The PDK used here is IHP SG13G2 with a modified .lib file: the timing, capacitance and power values were changed, while the .lef, .gds and wire RC files are unchanged. All results below are for the modified .lib, and differ from what the original PDK gives.

File: config.mk
export PLATFORM = ihp-sg13g2
export DESIGN_NAME = ctrl_seq
export DESIGN_NICKNAME = d
export VERILOG_FILES = /design/src/rtl/ctrl_seq.sv
export SDC_FILE = /design/constraint.sdc
export NUM_CORES = 1
export LEC_CHECK = 0
export BUFFER_PORTS_ARGS = -buffer_cell sg13g2_buf_2
export CAP_MARGIN = 15
export CORE_AREA = 22 22 85 88
export DETAILED_ROUTE_END_ITERATION = 12
export DIE_AREA = 0 0 107 110
export HOLD_SLACK_MARGIN = 0.02
export LIB_FILES = /design/modified/sg13g2_stdcell_typ_1p20V_25C.lib
export REMOVE_ABC_BUFFERS = 1
export SLEW_MARGIN = 15
export SYNTH_ARGS = -nofsm -noshare
export SYNTH_HDL_FRONTEND = slang
export SYNTH_SLANG_ARGS = --single-unit
File: constraint.sdc
create_clock -name clk -period 0.8 [get_ports clk]
set_input_delay 0.2 -clock clk [delete_from_list [all_inputs] [get_ports clk]]
set_output_delay 0.2 -clock clk [all_outputs]
set_load 0.005 [all_outputs]
File: src/rtl/ctrl_seq.sv
// ctrl_seq: T-state sequencer and control-strobe decoder for an 8-bit accumulator CPU
`ifndef WORDSIZE
`define WORDSIZE 8
`endif
module ctrl_seq #(
   parameter int OPW = 4
) (
   input  logic                 clk,
   input  logic                 clr,
   input  logic                 run,
   input  logic [`WORDSIZE-1:0] instr,
   output logic                 pc_oe,
   output logic                 pc_inc,
   output logic                 mar_ld,
   output logic                 ram_oe,
   output logic                 ir_ld,
   output logic                 ir_oe,
   output logic                 a_ld,
   output logic                 a_oe,
   output logic                 b_ld,
   output logic                 alu_oe,
   output logic                 alu_sub,
   output logic                 out_ld,
   output logic [5:0]           tstate,
   output logic                 halted,
   output logic [`WORDSIZE-1:0] icount
);
   typedef enum logic [2:0] {IDLE, T1, T2, T3, T4, T5, T6, HALT} state_t;
   localparam logic [OPW-1:0] OP_LDA = OPW'(0);
   localparam logic [OPW-1:0] OP_ADD = OPW'(1);
   localparam logic [OPW-1:0] OP_SUB = OPW'(2);
   localparam logic [OPW-1:0] OP_OUT = OPW'(14);
   localparam logic [OPW-1:0] OP_HLT = '1;
   state_t         state;
   logic [OPW-1:0] op;
   logic           unused_operand;
   logic           lda, alu, sub, outi, mem;
   assign op             = instr[`WORDSIZE-1 -: OPW];
   assign unused_operand = ^instr[`WORDSIZE-OPW-1:0];
   assign lda  = op == OP_LDA;
   assign sub  = op == OP_SUB;
   assign alu  = (op == OP_ADD) || sub;
   assign outi = op == OP_OUT;
   assign mem  = lda || alu;
   always_ff @(posedge clk or posedge clr) begin
      if (clr) begin
         state  <= IDLE;
         icount <= '0;
      end else begin
         case (state)
            IDLE:    state <= run ? T1 : IDLE;
            T1:      state <= T2;
            T2:      state <= T3;
            T3:      state <= T4;
            T4:      state <= (op == OP_HLT) ? HALT : T5;
            T5:      state <= T6;
            T6: begin
               state  <= run ? T1 : IDLE;
               icount <= icount + 1'b1;
            end
            default: state <= HALT;
         endcase
      end
   end
   assign tstate  = {state == T6, state == T5, state == T4, state == T3, state == T2, state == T1};
   assign halted  = state == HALT;
   // execute-phase strobes follow instr live; fetch strobes ignore it
   assign pc_oe   = state == T1;
   assign pc_inc  = state == T2;
   assign mar_ld  = (state == T1) || (state == T4 && mem);
   assign ram_oe  = (state == T3) || (state == T5 && mem);
   assign ir_ld   = state == T3;
   assign ir_oe   = state == T4 && mem;
   assign a_ld    = (state == T5 && lda) || (state == T6 && alu);
   assign a_oe    = state == T4 && outi;
   assign b_ld    = state == T5 && alu;
   assign alu_oe  = state == T6 && alu;
   assign alu_sub = state == T6 && sub;
   assign out_ld  = state == T4 && outi;
endmodule

File: ihp-sg13g2_excerpts/config.mk
# From ihp-sg13g2/config.mk (excerpt)
# The design's config.mk overrides what is set with ?=.
export DONT_USE_CELLS += \
sg13g2_lgcp_1 \
sg13g2_sighold \
sg13g2_slgcp_1 \
sg13g2_dfrbp_2
export CORE_MARGIN ?= 17.5
export PLACE_DENSITY ?= 0.65
export MIN_ROUTING_LAYER    ?= Metal2
export MAX_ROUTING_LAYER    ?= Metal5
File: ihp-sg13g2_excerpts/tech.lef
# From ihp-sg13g2/lef/sg13g2_tech.lef (excerpt)
LAYER Metal2
  TYPE ROUTING ;
  DIRECTION VERTICAL ;
  PITCH 0.48 ;
  WIDTH 0.20 ;
END Metal2
LAYER Metal3
  TYPE ROUTING ;
  DIRECTION HORIZONTAL ;
  PITCH 0.42 ;
  WIDTH 0.20 ;
END Metal3
LAYER Metal4
  TYPE ROUTING ;
  DIRECTION VERTICAL ;
  PITCH 0.48 ;
  WIDTH 0.20 ;
END Metal4
LAYER Metal5
  TYPE ROUTING ;
  DIRECTION HORIZONTAL ;
  PITCH 0.42 ;
  WIDTH 0.20 ;
END Metal5
# From ihp-sg13g2/lef/sg13g2_stdcell.lef (excerpt)
SITE CoreSite
  CLASS CORE ;
  SIZE 0.48 BY 3.78 ;
END CoreSite
File: ihp-sg13g2_excerpts/setRC.tcl
# From ihp-sg13g2/setRC.tcl (excerpt)
# kohm/um and pF/um, for estimates until the routed wires are extracted.
set_layer_rc -layer Metal2 -resistance 2.53519E-03 -capacitance 1.69121E-04
set_layer_rc -layer Metal3 -resistance 1.54329E-03 -capacitance 1.82832E-04
set_layer_rc -layer Metal4 -resistance 6.31424E-04 -capacitance 1.66454E-04
set_layer_rc -layer Metal5 -resistance 6.84051E-04 -capacitance 8.57431E-05
set_wire_rc -signal -resistance 2.07259E-03 -capacitance 1.73072E-04
set_wire_rc -clock -resistance 2.48603E-03 -capacitance 1.44812E-04
File: ihp-sg13g2_excerpts/modified/cells.lib
/* modified .lib: these are not the original PDK's values */
/* Excerpt of the modified library that the flow read. It holds, for a selection of cell families,
   the type with the most instances after synthesis (run 1). Some cells of the worst setup path
   after synthesis (run 1) are included. Delay tables are given for some arcs of that path, cut to
   the rows and columns near its slews and loads. The other tables are samples, cut to their first
   index points. Everything else is left out. */
/* /design/modified/sg13g2_stdcell_typ_1p20V_25C.lib (modified) */
library (sg13g2_stdcell_typ_1p20V_25C) {
  delay_model : table_lookup;
  capacitive_load_unit (1,pf);
  leakage_power_unit : "1pW";
  time_unit : "1ns";
  voltage_unit : "1V";
  nom_voltage : 1.2;
  power_lut_template (POWER_7x7ds1) {
    variable_1 : input_transition_time;
    variable_2 : total_output_net_capacitance;
  }
  lu_table_template (TIMING_DELAY_7x7ds1) {
    variable_1 : input_net_transition;
    variable_2 : total_output_net_capacitance;
  }
  power_lut_template (passive_POWER_7x1ds1) {
    variable_1 : input_transition_time;
  }
  cell (sg13g2_a22oi_1) {
    area : 10.8486;
    cell_leakage_power : 199.966;
    pin (Y) {
      direction : "output";
      function : "!((A1*A2)+(B1*B2))";
      max_capacitance : 0.3;
      timing () {
        related_pin : "A1";
        timing_sense : negative_unate;
        timing_type : combinational;
        cell_rise (TIMING_DELAY_7x7ds1) {
          index_1 ("0.0186, 0.0966");
          index_2 ("0.001, 0.0234");
          values ( \
            "0.0292007, 0.100197", \
            "0.0442951, 0.118182" \
          );
        }
      }
    }
    pin (A1) {
      direction : "input";
      capacitance : 0.0022346;
    }
    pin (A2) {
      direction : "input";
      capacitance : 0.0022289;
    }
    pin (B1) {
      direction : "input";
      capacitance : 0.00218727;
    }
    pin (B2) {
      direction : "input";
      capacitance : 0.00217108;
    }
  }
  cell (sg13g2_and3_1) {
    area : 12.7008;
    cell_leakage_power : 256.659;
    pin (X) {
      direction : "output";
      function : "(A*B*C)";
      max_capacitance : 0.3;
      timing () {
        related_pin : "A";
        timing_sense : positive_unate;
        timing_type : combinational;
        cell_rise (TIMING_DELAY_7x7ds1) {
          index_1 ("0.0186, 0.0966, 0.174");
          index_2 ("0.001, 0.0234, 0.039");
          values ( \
            "0.0881024, 0.162198, 0.205282", \
            "0.119266, 0.193862, 0.237228", \
            "0.141952, 0.218052, 0.261439" \
          );
        }
      }
    }
    pin (A) {
      direction : "input";
      capacitance : 0.00278929;
    }
    pin (B) {
      direction : "input";
      capacitance : 0.00276585;
    }
    pin (C) {
      direction : "input";
      capacitance : 0.00277473;
    }
  }
  cell (sg13g2_buf_1) {
    area : 7.2576;
    cell_leakage_power : 184.229;
    pin (X) {
      direction : "output";
      function : "A";
      max_capacitance : 0.3;
      timing () {
        related_pin : "A";
        timing_sense : positive_unate;
        timing_type : combinational;
        cell_rise (TIMING_DELAY_7x7ds1) {
          index_1 ("0.0966, 0.174, 0.3294");
          index_2 ("0.001, 0.0234, 0.039");
          values ( \
            "0.058082, 0.10446, 0.135012", \
            "0.0726516, 0.119545, 0.15004", \
            "0.0930356, 0.141893, 0.17233" \
          );
        }
      }
    }
    pin (A) {
      direction : "input";
      capacitance : 0.00210495;
    }
  }
  cell (sg13g2_buf_2) {
    area : 9.072;
    pin (X) {
      direction : "output";
      function : "A";
      max_capacitance : 0.6;
      timing () {
        related_pin : "A";
        timing_sense : positive_unate;
        timing_type : combinational;
        cell_fall (TIMING_DELAY_7x7ds1) {
          index_1 ("0.0186, 0.0966, 0.174");
          index_2 ("0.001, 0.0468");
          values ( \
            "0.0427334, 0.0857976", \
            "0.0681301, 0.112104", \
            "0.0848274, 0.130135" \
          );
        }
      }
    }
    pin (A) {
      direction : "input";
      capacitance : 0.00243591;
    }
  }
  cell (sg13g2_dfrbpq_1) {
    area : 48.9888;
    cell_leakage_power : 837.246;
    pin (Q) {
      direction : "output";
      function : "IQ";
      max_capacitance : 0.3;
      timing () {
        related_pin : "CLK";
        timing_sense : non_unate;
        timing_type : rising_edge;
        cell_fall (TIMING_DELAY_7x7ds1) {
          index_1 ("0.0186, 0.0966");
          index_2 ("0.001, 0.0234, 0.039");
          values ( \
            "0.117257, 0.15893, 0.185236", \
            "0.145839, 0.187608, 0.214018" \
          );
        }
      }
    }
    pin (CLK) {
      direction : "input";
      capacitance : 0.00288047;
      internal_power () {
        rise_power (passive_POWER_7x1ds1) {
          index_1 ("0.0186, 0.0966, 0.174");
          values ( \
            "0.0157969, 0.0152445, 0.0152823" \
          );
        }
      }
    }
    pin (D) {
      direction : "input";
      capacitance : 0.0014764;
    }
    pin (RESET_B) {
      direction : "input";
      capacitance : 0.00529013;
    }
    ff (IQ,IQN) {
      clear : "RESET_B'";
      clocked_on : "CLK";
      next_state : "D";
    }
  }
  cell (sg13g2_inv_1) {
    area : 5.4432;
    cell_leakage_power : 52.2927;
    pin (Y) {
      direction : "output";
      function : "!(A)";
      max_capacitance : 0.3;
      timing () {
        related_pin : "A";
        timing_sense : negative_unate;
        timing_type : combinational;
        cell_rise (TIMING_DELAY_7x7ds1) {
          index_1 ("0.0186, 0.0966");
          index_2 ("0.001, 0.0234, 0.039");
          values ( \
            "0.0148066, 0.0611258, 0.0922586", \
            "0.02868, 0.0917129, 0.124086" \
          );
        }
      }
    }
    pin (A) {
      direction : "input";
      capacitance : 0.00209324;
    }
  }
  cell (sg13g2_nand2_1) {
    area : 7.2576;
    cell_leakage_power : 68.2463;
    pin (Y) {
      direction : "output";
      function : "!(A*B)";
      max_capacitance : 0.3;
    }
    pin (A) {
      direction : "input";
      capacitance : 0.00213559;
    }
    pin (B) {
      direction : "input";
      capacitance : 0.00220381;
    }
  }
  cell (sg13g2_nand2b_1) {
    area : 9.072;
    pin (Y) {
      direction : "output";
      function : "!(!A_N*B)";
      max_capacitance : 0.3;
      timing () {
        related_pin : "A_N";
        timing_sense : positive_unate;
        timing_type : combinational;
        cell_fall (TIMING_DELAY_7x7ds1) {
          index_1 ("0.0186, 0.0966");
          index_2 ("0.001, 0.0234");
          values ( \
            "0.0576383, 0.145991", \
            "0.0872695, 0.176168" \
          );
        }
      }
    }
    pin (A_N) {
      direction : "input";
      capacitance : 0.00165921;
    }
    pin (B) {
      direction : "input";
      capacitance : 0.00223877;
    }
  }
  cell (sg13g2_nor2_1) {
    area : 7.2576;
    cell_leakage_power : 143.458;
    pin (Y) {
      direction : "output";
      function : "!(A+B)";
      max_capacitance : 0.3;
      internal_power () {
        related_pin : "B";
        rise_power (POWER_7x7ds1) {
          index_1 ("0.0186, 0.0966");
          index_2 ("0.001, 0.0234, 0.039");
          values ( \
            "0.00356407, 0.00423069, 0.00423469", \
            "0.00343097, 0.00382655, 0.00388322" \
          );
        }
      }
    }
    pin (A) {
      direction : "input";
      capacitance : 0.00246295;
    }
    pin (B) {
      direction : "input";
      capacitance : 0.00236444;
    }
  }
  cell (sg13g2_nor4_1) {
    area : 10.8864;
    pin (Y) {
      direction : "output";
      function : "!(A+B+C+D)";
      max_capacitance : 0.3;
      timing () {
        related_pin : "B";
        timing_sense : negative_unate;
        timing_type : combinational;
        cell_rise (TIMING_DELAY_7x7ds1) {
          index_1 ("0.0186, 0.0966");
          index_2 ("0.001, 0.0234, 0.039");
          values ( \
            "0.112083, 0.381594, 0.566669", \
            "0.137395, 0.408148, 0.593827" \
          );
        }
      }
    }
    pin (A) {
      direction : "input";
      capacitance : 0.00241927;
    }
    pin (B) {
      direction : "input";
      capacitance : 0.00243243;
    }
    pin (C) {
      direction : "input";
      capacitance : 0.00240759;
    }
    pin (D) {
      direction : "input";
      capacitance : 0.0022944;
    }
  }
  cell (sg13g2_o21ai_1) {
    area : 9.072;
    cell_leakage_power : 211.489;
    pin (Y) {
      direction : "output";
      function : "!((A1+A2)*B1)";
      max_capacitance : 0.3;
      timing () {
        related_pin : "A1";
        timing_sense : negative_unate;
        timing_type : combinational;
        cell_rise (TIMING_DELAY_7x7ds1) {
          index_1 ("0.0186, 0.0966, 0.174");
          index_2 ("0.001, 0.0234");
          values ( \
            "0.0594889, 0.199028", \
            "0.08486, 0.227868", \
            "0.101357, 0.252551" \
          );
        }
      }
    }
    pin (A1) {
      direction : "input";
      capacitance : 0.00296696;
    }
    pin (A2) {
      direction : "input";
      capacitance : 0.00293973;
    }
    pin (B1) {
      direction : "input";
      capacitance : 0.00282447;
    }
  }
  cell (sg13g2_or2_1) {
    area : 9.072;
    cell_leakage_power : 96.5118;
    pin (X) {
      direction : "output";
      function : "(A+B)";
      max_capacitance : 0.3;
      timing () {
        related_pin : "A";
        timing_sense : positive_unate;
        timing_type : combinational;
        cell_rise (TIMING_DELAY_7x7ds1) {
          index_1 ("0.0186, 0.0966, 0.174");
          index_2 ("0.001, 0.0234");
          values ( \
            "0.045657, 0.0990962", \
            "0.0757596, 0.129623", \
            "0.0951726, 0.14974" \
          );
        }
      }
    }
    pin (A) {
      direction : "input";
      capacitance : 0.00246875;
    }
    pin (B) {
      direction : "input";
      capacitance : 0.00229712;
    }
  }
  cell (sg13g2_xnor2_1) {
    area : 14.5152;
    cell_leakage_power : 167.5;
    pin (Y) {
      direction : "output";
      function : "!(A^B)";
      max_capacitance : 0.3;
      timing () {
        related_pin : "A";
        timing_sense : non_unate;
        timing_type : combinational;
        cell_rise (TIMING_DELAY_7x7ds1) {
          index_1 ("0.0186, 0.0966");
          index_2 ("0.001, 0.0234");
          values ( \
            "0.0522203, 0.178958", \
            "0.0786603, 0.20984" \
          );
        }
      }
      internal_power () {
        related_pin : "B";
        rise_power (POWER_7x7ds1) {
          index_1 ("0.0186, 0.0966, 0.174");
          index_2 ("0.001, 0.0234");
          values ( \
            "0.0113752, 0.0113279", \
            "0.010893, 0.0111184", \
            "0.010901, 0.0111384" \
          );
        }
      }
    }
    pin (A) {
      direction : "input";
      capacitance : 0.00579044;
    }
    pin (B) {
      direction : "input";
      capacitance : 0.00524096;
    }
  }
}
(results with the modified .lib)
# Use of the excerpt's cells after synthesis (run 1)
[synth_cells_by_type]
columns = ["cell", "n", "area_um2"]
rows = [
  ["dfrbpq_1", 11, 538.9],
  ["nor2_1", 9, 65.3],
  ["inv_1", 8, 43.5],
  ["nand2_1", 7, 50.8],
  ["xnor2_1", 5, 72.6],
  ["buf_1", 5, 36.3],
  ["nand2b_1", 4, 36.3],
  ["nor4_1", 3, 32.7],
  ["and3_1", 2, 25.4],
  ["a22oi_1", 2, 21.7],
  ["buf_2", 2, 18.1],
  ["o21ai_1", 2, 18.1],
  ["or2_1", 1, 9.1],
  ["other types (10)", 23, 290.3],
  ["all cells", 84, 1259.1],
]

# Worst setup path after synthesis (run 1), arc by arc
# OpenSTA, ideal clock, no wires.
[synth_path_start]
path_kind = "flip-flop to output port"
launch_clock_arrival_ns = 0.0000
[synth_path_arcs]
columns = ["cell", "arc", "edge_in_out", "input_slew_ns", "load_pF", "cell_delay_ns", "t_out_ns"]
rows = [
  ["dfrbpq_1", "CLK -> Q", "rise -> fall", 0.0000, 0.0045, 0.1170, 0.1170],
  ["buf_2", "A -> X", "fall -> fall", 0.0187, 0.0219, 0.0624, 0.1794],
  ["nand2b_1", "A_N -> Y", "fall -> fall", 0.0322, 0.0124, 0.1078, 0.2872],
  ["nor4_1", "B -> Y", "fall -> rise", 0.0785, 0.0071, 0.2056, 0.4928],
  ["buf_1", "A -> X", "rise -> rise", 0.1836, 0.0050, 0.0823, 0.5751],
]
[synth_capture]
t_arrival_ns = 0.5751
required_time_ns = 0.6000
slack_ns = 0.0249

(results with the modified .lib)
==> metrics.csv, run 1 <==
stage,metric,value,unit
die,Starting Density,0.312,
placement,GPL Wtd Cong,0.573,
cells_and_area,post-layout instance area,1870,µm²
die,floorplan row count,17,
critical_path,Worst Setup End Kind,output port,
hold_path,worst hold path class,input port to register,
hold_path,worst hold endpoint,state[0],
critical_path,Worst Path Buf+Inv,2,
critical_path,CP max FO,6,
route,DRT iter0 DRCs,34,
critical_path,crit path kind,register to output port,
global_routing,global route overflow,0,
cells_and_area,Register Area,544,µm²
clock_network,Clock Tree Root,buf_2,
placement,"Cell Area, Placed",1590,µm²
synth,post-synthesis average cell area,15.0,µm²
cells_and_area,"commonest non-fill, non-tap cell in the layout",buf_2,
cells_and_area,NumNets Final,146,
pwr,Power Dens Cells,1730,nW/µm²
clock_network,worst skew pair latency,0.11,ns
die,die width,107,µm
sta,final setup violating endpoints,3,
run_status,status,finished with violations,
clock_network,# hold bufs at CTS,0,
die,I/O pin cnt,38,
sta,Rel. slew slack,0.924,
route,# DRC,0,
placement,I/O Buffers,33,
synth,Yosys cell types,23,
clock_network,CTS tree,built,
sta,"Hold Vio Cnt, Final",0,
global_routing,GR Util Metal2,0.0837,
sta,max-fanout violation count,0,
clock_network,CTS Buf Count,3,
critical_path,FF-to-FF path depth,4,
sta,final setup TNS,-0.0165,ns
cells_and_area,Ant. Diodes,0,
global_routing,Metal4 Track Usage GR,0,
cells_and_area,share of cells above drive strength 1,0.507,
die,core area,4040,µm²
sta,worst setup margin,-0.00676,ns
critical_path,CP arrival,0.61,ns
cells_and_area,Multi-input gate area,680,µm²
route,Routed WL,3050,µm
critical_path,Worst R2R End,icount[6],
global_routing,initial antenna violation count,0,
global_routing,Metal3 GRT Util,0.0605,
pwr,total power,0.00323,W
global_routing,largest net degree at the start of global routing,8,
global_routing,vias in the first global route,697,
sta,Setup Skew,0.00287,ns
critical_path,worst r2r src,state[0],
die,DIE HEIGHT,110,µm
clock_network,Max Root-Sink Buffers,2,
synth,sequential fraction of the synthesis area,0.428,
sta,Max Freq,1240,MHz
critical_path,CP Cell Sequence,"buf_2, nor2b_2, nand3_1, a21oi_1, buf_2",
hold_path,min-delay src,run,
synth,Mapped Cells,84,
clock_network,CTS sink cnt,11,
clock_network,Clock Pin Slew Worst Setup and Hold Paths,0.05,ns
cells_and_area,most frequent cells in the layout,"buf_2 (39), buf_1 (12), dfrbpq_1 (8)",
cells_and_area,Area Growth Syn to Fin,48.3,%
synth,Synth Register Bits,11,
route,DRT antenna net count,0,
global_routing,first-pass GRT wire length,4440,µm
critical_path,most frequent CP cell,buf_2,
sta,Final period util,1.01,
critical_path,reg2reg setup slack,0.05,ns
run,Max Cap Viol,0,
pwr,VDD IR max,20.0,mV
die,Tapcells,0,
route,vias per cell,5.12,
critical_path,slowest CP cell,dfrbpq_2,
hold_path,Hold Crit Depth,3,
sta,number of max-slew violations in the final report,0,
run_status,failing checks,setup timing,
route,via count,686,
pwr,Leak,250,nW
critical_path,crit-path max cell delay,0.15,ns
cells_and_area,final core occ,0.462,
route,Routed WL per cell,22.8,µm
sta,crit path time final,0.807,ns
global_routing,total track usage,0.0355,
route,first-pass iteration count of the detailed router,4,
clock_network,H-tree lvl count,1,
synth,Mapped Area,1260,µm²
global_routing,GR peak layer,Metal2,
die,full die area,11800,µm²
critical_path,CP top delay family,simple AND/OR/NAND/NOR gates,
critical_path,WP data required,0.60,ns
synth,Synthesis Warnings,1,
sta,RSZ-0062 raised after global routing,yes,
placement,Post-DP HPWL,2450,µm
cells_and_area,filler instances,251,
sta,Worst Max-Slew Pin Slew,0.192,ns
critical_path,Worst setup SP type,register,
-- stage by stage --
step | hold slack [ns] | cells | setup slack, ns
after global placement | 0.209 | 123 | -0.00501
after floorplan | 0.208 | 76 | -0.0897
final | 0.193 | 134 | -0.00676
after detailed placement | 0.210 | 123 | -0.0241
after CTS | 0.187 | 130 | -0.0413
after global routing | 0.184 | 134 | -0.0633
-- power breakdown --
part / switching (W) / internal (W)
clock: 0.000116 / 0.000141
combinational: 0.000564 / 0.000869
sequential: 0.0000843 / 0.00146
total: 0.000764 / 0.00247
-- flip-flops by register name, indices dropped and copies added (netlist names) --
signal  flops
icount      8
state       3
-- cell type report --
type	instances	share of cell area
repair buffers	54	0.293
multi-input cells	57	0.364
flip-flops and latches	11	0.292
clock buffers	4	0.0224
inverters	8	0.0292
-- synth_stat cells --
cell type   n  area share
nand2_1     7       0.040
or2_1       1      0.0072
a21oi_1     2       0.014
nor4_2      3       0.052
nor2_1      9       0.052
dfrbpq_1   11        0.43
buf_2       2       0.014
buf_4       1       0.012
xor2_1      5       0.058
nand4_1     2       0.017
nand3_1     1      0.0072
nor2b_1     4       0.029
inv_1       8       0.035
nor3_1      3       0.022
nor4_1      3       0.026
o21ai_1     2       0.014
nand2b_1    4       0.029
and3_1      2       0.020
a21o_1      1       0.010
buf_1       5       0.029
xnor2_1     5       0.058
nand3b_1    1       0.010
a22oi_1     2       0.017
-- worst max path at each step --
stage,startpoint,end,cells after the start
after CTS,state[1],a_oe,3
after global routing,state[2],ram_oe,5
after detailed placement,instr[4],a_oe,4
after floorplan,state[2],icount[6],3
after global placement,instr[6],ram_oe,6
final,state[2],ram_oe,5
-- worst reg2reg max path: stages (launching register included) --
cell and delay (ns):
dfrbpq_2 0.15, nand3b_1 0.10, buf_2 0.08, nor4_1 0.18, xor2_1 0.13
-- repair_timing --
| item | CTS | global route |
|---|---|---|
| setup endpoints to repair | 15 | 17 |
| pin swaps | 2 | 4 |
| resized for setup | 17 | 18 |
| setup buffers | 3 | 5 |
-- cells by family after synthesis --
kind of cell	after synthesis	synth area share
and+or+nand+nor	40	0.311
buffers and inverters	16	0.0893
DFF	11	0.428
xor gates and xnor gates	10	0.115
AOI/OAI and AO/OA	7	0.0561
-- metal layers --
metal / share of wire / wire length [µm]
Metal5: 0 / 0
Metal4: 0.023 / 70
Metal3: 0.48 / 1470
Metal2: 0.49 / 1500
Power figures use the tool's default switching activity.
==> run 2: changes to the inputs <==
--- a/config.mk
+++ b/config.mk
@@ -6,4 +6,5 @@
 export NUM_CORES = 1
 export LEC_CHECK = 0
+export ABC_AREA = 1
 export BUFFER_PORTS_ARGS = -buffer_cell sg13g2_buf_2
 export CAP_MARGIN = 15
==> constraint.sdc (replaced) <==
create_clock -name clk -period 0.8 [get_ports clk]
set_input_delay 0.08 -clock clk [delete_from_list [all_inputs] [get_ports clk]]
set_output_delay 0.08 -clock clk [all_outputs]
set_load 0.005 [all_outputs]
(results with the modified .lib)
==> metrics.csv, run 2 <==
stage,metric,value,unit
clock_network,worst skew pair latency,0.11,ns
cells_and_area,fin cells,141,
cells_and_area,share of cells above drive strength 1,0.369,
placement,GPL Wtd Cong,0.516,
sta,Worst Max-Slew Pin Slew,0.153,ns
route,DRT antenna net count,0,
route,via count,672,
critical_path,Worst Setup End Kind,output port,
critical_path,Worst setup SP type,register,
route,# DRC,0,
critical_path,WP data required,0.72,ns
die,DIE HEIGHT,110,µm
critical_path,FF-to-FF path depth,7,
synth,post-synthesis average cell area,12.6,µm²
clock_network,Max Root-Sink Buffers,2,
critical_path,slowest CP cell,dfrbpq_2,
global_routing,total track usage,0.0328,
cells_and_area,Largest regs,"icount x8, state x3",
die,Tapcells,0,
critical_path,crit path kind,register to output port,
pwr,Psw,0.000666,W
sta,"Hold Vio Cnt, Final",0,
pwr,Pint,0.00216,W
clock_network,CTS tree,built,
placement,pre-CTS WS,0.0746,ns
placement,I/O Buffers,33,
run,Max Cap Viol,0,
clock_network,Clock Pin Slew Worst Setup and Hold Paths,0.05,ns
synth,Synthesis Warnings,1,
critical_path,worst r2r src,state[2],
cells_and_area,Area Growth Syn to Fin,35.5,%
sta,Rel. slew slack,0.939,
critical_path,Worst R2R End,icount[7],
pwr,total power,0.00283,W
synth,leading area contributor after synthesis,dfrbpq_1,
clock_network,H-tree lvl count,1,
sta,worst setup margin,0.0233,ns
placement,Post-DP HPWL,2320,µm
die,die width,107,µm
critical_path,CP max FO,6,
sta,RSZ-0062 raised after global routing,yes,
pwr,switch share,0.235,
synth,Synth Register Bits,11,
synth,"top cells by area, synth","dfrbpq_1 (44%), inv_1 (11%), nor2_1 (7.7%)",
cells_and_area,Biggest register,icount,
clock_network,Clock Tree Root,buf_2,
die,floorplan row count,17,
run_status,status,completed,
cells_and_area,final core occ,0.410,
sta,number of max-slew violations in the final report,0,
cells_and_area,"commonest non-fill, non-tap cell in the layout",buf_2,
sta,Final period util,0.971,
hold_path,Hold Crit Depth,3,
sta,Max Freq,1290,MHz
clock_network,CTS Buf Count,3,
route,first-pass iteration count of the detailed router,4,
pwr,VDD IR max,3.95,mV
critical_path,crit-path max cell delay,0.16,ns
critical_path,CP arrival,0.70,ns
die,Starting Density,0.302,
synth,dominant synthesized flop cell,dfrbpq_1,
sta,crit path time final,0.777,ns
hold_path,min-delay src,run,
route,DRT iter0 DRCs,43,
cells_and_area,most frequent cells in the layout,"buf_2 (38), inv_1 (24), nand2_1 (12), nor2_1 (12)",
cells_and_area,Ant. Diodes,0,
die,full die area,11800,µm²
route,Routed WL,2820,µm
sta,max-fanout violation count,0,
synth,Mapped Cells,97,
die,I/O pin cnt,38,
die,core area,4040,µm²
placement,Post-Place Cells,129,
pwr,Clock power frac,0.090,
pwr,Seq pwr share,0.554,
synth,sequential fraction of the synthesis area,0.441,
critical_path,reg2reg setup slack,0.04,ns
pwr,Comb power frac,0.355,
global_routing,largest net degree at the start of global routing,8,
sta,final setup violating endpoints,0,
synth,Yosys cell types,17,
hold_path,worst hold path class,input port to register,
global_routing,first-pass GRT wire length,4130,µm
synth,Post-synth top cells,"inv_1 (25), nor2_1 (13), nand2_1 (12)",
global_routing,global route overflow,0,
global_routing,vias in the first global route,627,
critical_path,CP Cell Sequence,"buf_1, nand3_1, buf_2, buf_1, nor3_2, buf_2",
synth,post-synth top area share,0.441,
synth,most frequent cell after synthesis,inv_1,
global_routing,initial antenna violation count,0,
cells_and_area,NumNets Final,153,
hold_path,worst hold endpoint,state[0],
sta,Setup Skew,0.00221,ns
synth,Mapped Area,1220,µm²
pwr,Leak,261,nW
pwr,Power Dens Cells,1710,nW/µm²
cells_and_area,max reg flops,8,
route,Routed WL per cell,20.0,µm
clock_network,CTS sink cnt,11,
route,vias per cell,4.77,
[run 2: layout make-up]
type                       instances  area, µm²
clock buffer                       4       41.7
fill                             278       2390
inverter                          26        160
multi-input combinational         56        528
sequential                        11        543
timing repair buffer              44        383
[run 2: what timing repair did]
action,4_1_cts,5_1_grt
setup endpoints to repair,2,12
gates resized for setup,2,7
hold buffers,0,0
setup buffers,2,6
pin swaps,1,3
hold endpoints to repair,0,0
[run 2: metal layers]
layer   routed length [µm]  up-vias  GRT usage
Metal1                   -      382          -
Metal2                1600      277     0.0895
Metal3                1160       13     0.0465
Metal4                  57        0          0
Metal5                   0        -          0
[run 2: worst max-delay path by stage]
stage | startpoint | endpoint | slack (ns) | cells after the start
floorplan | state[0] | a_ld | 0.18 | 5
finish | state[2] | alu_sub | 0.02 | 6
global route | state[0] | ram_oe | -0.04 | 6
global placement | state[1] | a_oe | 0.09 | 5
detailed placement | state[1] | a_oe | 0.07 | 5
CTS | state[2] | alu_sub | 0.01 | 4
[run 2: cell families after synthesis]
| family | Yosys count | share of synthesized area |
|---|---|---|
| and+or+nand+nor | 42 | 0.282 |
| buffers and inverters | 30 | 0.150 |
| DFF | 11 | 0.441 |
| AOI/OAI and AO/OA | 9 | 0.0669 |
| xor gates and xnor gates | 5 | 0.0594 |
[run 2: worst max-delay path: cells and delay by family (launching register included)]
| kind | cells | cell delay, ns |
|---|---|---|
| flip-flops | 1 | 0.16 |
| buffers and inverters | 4 | 0.27 |
| AND/OR/NAND/NOR | 2 | 0.15 |
[run 2: power by group through the flow]
| stage | clock, W | combinational, W | sequential [W] |
|---|---|---|---|
| floorplan | 0 | 0.000461 | 0.00156 |
| global placement | 0 | 0.000886 | 0.00156 |
| detailed placement | 0 | 0.000898 | 0.00158 |
| CTS | 0.000266 | 0.000921 | 0.00156 |
| global route | 0.000284 | 0.00112 | 0.00159 |
| finish | 0.000256 | 0.00101 | 0.00157 |
[run 2: metrics by stage]
step | hold WS, ns | area, µm² | TNS [ns]
after global placement | 0.177 | 1510 | 0
after floorplan | 0.133 | 1190 | 0
final | 0.0582 | 1650 | 0
after global routing | 0.0475 | 1650 | -0.154
after detailed placement | 0.176 | 1510 | 0
after CTS | 0.0524 | 1580 | 0
==> run 3: changes to the inputs <==
--- a/config.mk
+++ b/config.mk
@@ -12,5 +12,4 @@
 export DETAILED_ROUTE_END_ITERATION = 12
 export DIE_AREA = 0 0 107 110
-export HOLD_SLACK_MARGIN = 0.02
 export LIB_FILES = /design/modified/sg13g2_stdcell_typ_1p20V_25C.lib
 export REMOVE_ABC_BUFFERS = 1
==> constraint.sdc (replaced) <==
create_clock -name clk -period 0.8 [get_ports clk]
set_input_delay 0.16 -clock clk [delete_from_list [all_inputs] [get_ports clk]]
set_output_delay 0.16 -clock clk [all_outputs]
set_load 0.005 [all_outputs]
(results with the modified .lib)
==> metrics.csv, run 3 (same netlist as run 2, synthesis figures left out) <==
stage,metric,value,unit
run_status,status,finished with violations,
run_status,failing checks,setup timing,
clock_network,Clock Tree Root,buf_2,
die,Tapcells,0,
placement,"Cell Area, Placed",1540,µm²
route,first-pass iteration count of the detailed router,4,
route,via count,702,
cells_and_area,NumNets Final,160,
sta,Worst Max-Slew Pin Slew,0.168,ns
pwr,Leak,260,nW
cells_and_area,Area Growth Syn to Fin,42.5,%
route,Routed WL per cell,20.0,µm
critical_path,WP data required,0.64,ns
die,Starting Density,0.302,
hold_path,worst hold path class,input port to register,
clock_network,Max Root-Sink Buffers,2,
route,Routed WL,2960,µm
route,vias per cell,4.74,
clock_network,Clock Pin Slew Worst Setup and Hold Paths,0.04,ns
sta,Rel. slew slack,0.933,
critical_path,worst r2r src,state[0],
sta,WHS,0.141,ns
route,# DRC,0,
sta,worst setup margin,-0.0290,ns
placement,Post-DP HPWL,2350,µm
cells_and_area,post-layout instance area,1740,µm²
pwr,VDD IR max,9.28,mV
die,full die area,11800,µm²
cells_and_area,"commonest non-fill, non-tap cell in the layout",buf_2,
cells_and_area,most frequent cells in the layout,"buf_2 (39), inv_1 (24), buf_1 (15), nand2_1 (10), nor2_2 (9)",
sta,crit path time final,0.829,ns
critical_path,Worst Setup SP,state[0],
sta,final setup violating endpoints,3,
placement,Post-Place Cells,133,
hold_path,min-delay src,run,
sta,"Hold Vio Cnt, Final",0,
cells_and_area,fin cells,148,
critical_path,Worst Setup End Kind,output port,
sta,Setup Skew,0.00211,ns
sta,RSZ-0062 raised after global routing,yes,
clock_network,CTS sink cnt,11,
run,Max Cap Viol,0,
critical_path,CP max FO,2,
clock_network,CTS Buf Count,3,
cells_and_area,share of cells above drive strength 1,0.419,
die,DIE HEIGHT,110,µm
cells_and_area,max reg flops,8,
route,DRT antenna net count,0,
clock_network,worst skew pair latency,0.11,ns
critical_path,Worst setup SP type,register,
global_routing,largest net degree at the start of global routing,9,
global_routing,initial antenna violation count,0,
die,floorplan row count,17,
global_routing,vias in the first global route,707,
global_routing,global route overflow,0,
die,core area,4040,µm²
clock_network,H-tree lvl count,1,
global_routing,first-pass GRT wire length,4560,µm
placement,GPL Wtd Cong,0.516,
placement,I/O Buffers,33,
cells_and_area,Biggest register,icount,
pwr,Power Dens Cells,1660,nW/µm²
cells_and_area,Ant. Diodes,0,
critical_path,CP arrival,0.67,ns
critical_path,crit path kind,register to output port,
die,I/O pin cnt,38,
clock_network,CTS tree,built,
sta,Max Freq,1210,MHz
cells_and_area,Largest regs,"icount x8, state x3",
sta,number of max-slew violations in the final report,0,
sta,Final period util,1.04,
die,die width,107,µm
route,DRT iter0 DRCs,40,
global_routing,total track usage,0.0365,
sta,final setup TNS,-0.0813,ns
sta,max-fanout violation count,0,
==> run 3: worst max-delay path, stage by stage, from the launching register on <==
cell      delay [ns]
dfrbpq_2        0.16
inv_8           0.02
nand3_1         0.10
nor3_2          0.10
nor2b_2         0.13
buf_2           0.06
==> run 3: where the power goes <==
part	internal [W]	switching (W)
clock	0.000142	0.000118
combinational	0.000594	0.000463
sequential	0.00146	0.000110
total	0.00220	0.000691
==> run 3: through the flow <==
step | power (W) | utilization | setup slack, ns
finish | 0.00289 | 0.431 | -0.0290
global route | 0.00305 | 0.431 | -0.0879
CTS | 0.00284 | 0.421 | -0.0534
detailed placement | 0.00251 | 0.382 | 0.0205
global placement | 0.00248 | 0.382 | 0.0534
floorplan | 0.00202 | - | 0.101
==> run 3: final timing paths <==
check                                 end  depth (start not counted)  slack [ns]
worst max-delay path               out_ld                          5       -0.03
worst min-delay path             state[0]                          3        0.14
worst max register to register  icount[7]                          8        0.03
worst min register to register  icount[5]                          2        0.21
max in group asynchronous       icount[7]                          3        0.37
min in group asynchronous       icount[2]                          2        0.31
==> run 3: repair_timing <==
action                                  in CTS  in global routing
endpoints found under the setup margin       9                 18
hold endpoints to repair                     0                  0
gates resized for setup                     10                 11
setup buffers                               12                  3
hold buffers                                 0                  0
pin swaps                                    4                  4
==> run 3: cell type report <==
cell class / count / area, µm²
Multi-Input combinational cell: 56 / 559
Sequential cell: 11 / 544
Clock buffer: 4 / 41.7
Fill cell: 263 / 2300
Inverter: 26 / 160
Timing Repair Buffer: 51 / 435
==> run 3: per-layer routing <==
| metal | track usage | wire length (µm) | part of all wire | vias to the layer above |
|---|---|---|---|---|
| Metal2 | 0.102 | 1700 | 0.57 | 292 |
| Metal3 | 0.0497 | 1210 | 0.41 | 13 |
| Metal5 | 0 | 0 | 0 | - |
| Metal1 | - | - | - | 397 |
| Metal4 | 0 | 46 | 0.016 | 0 |
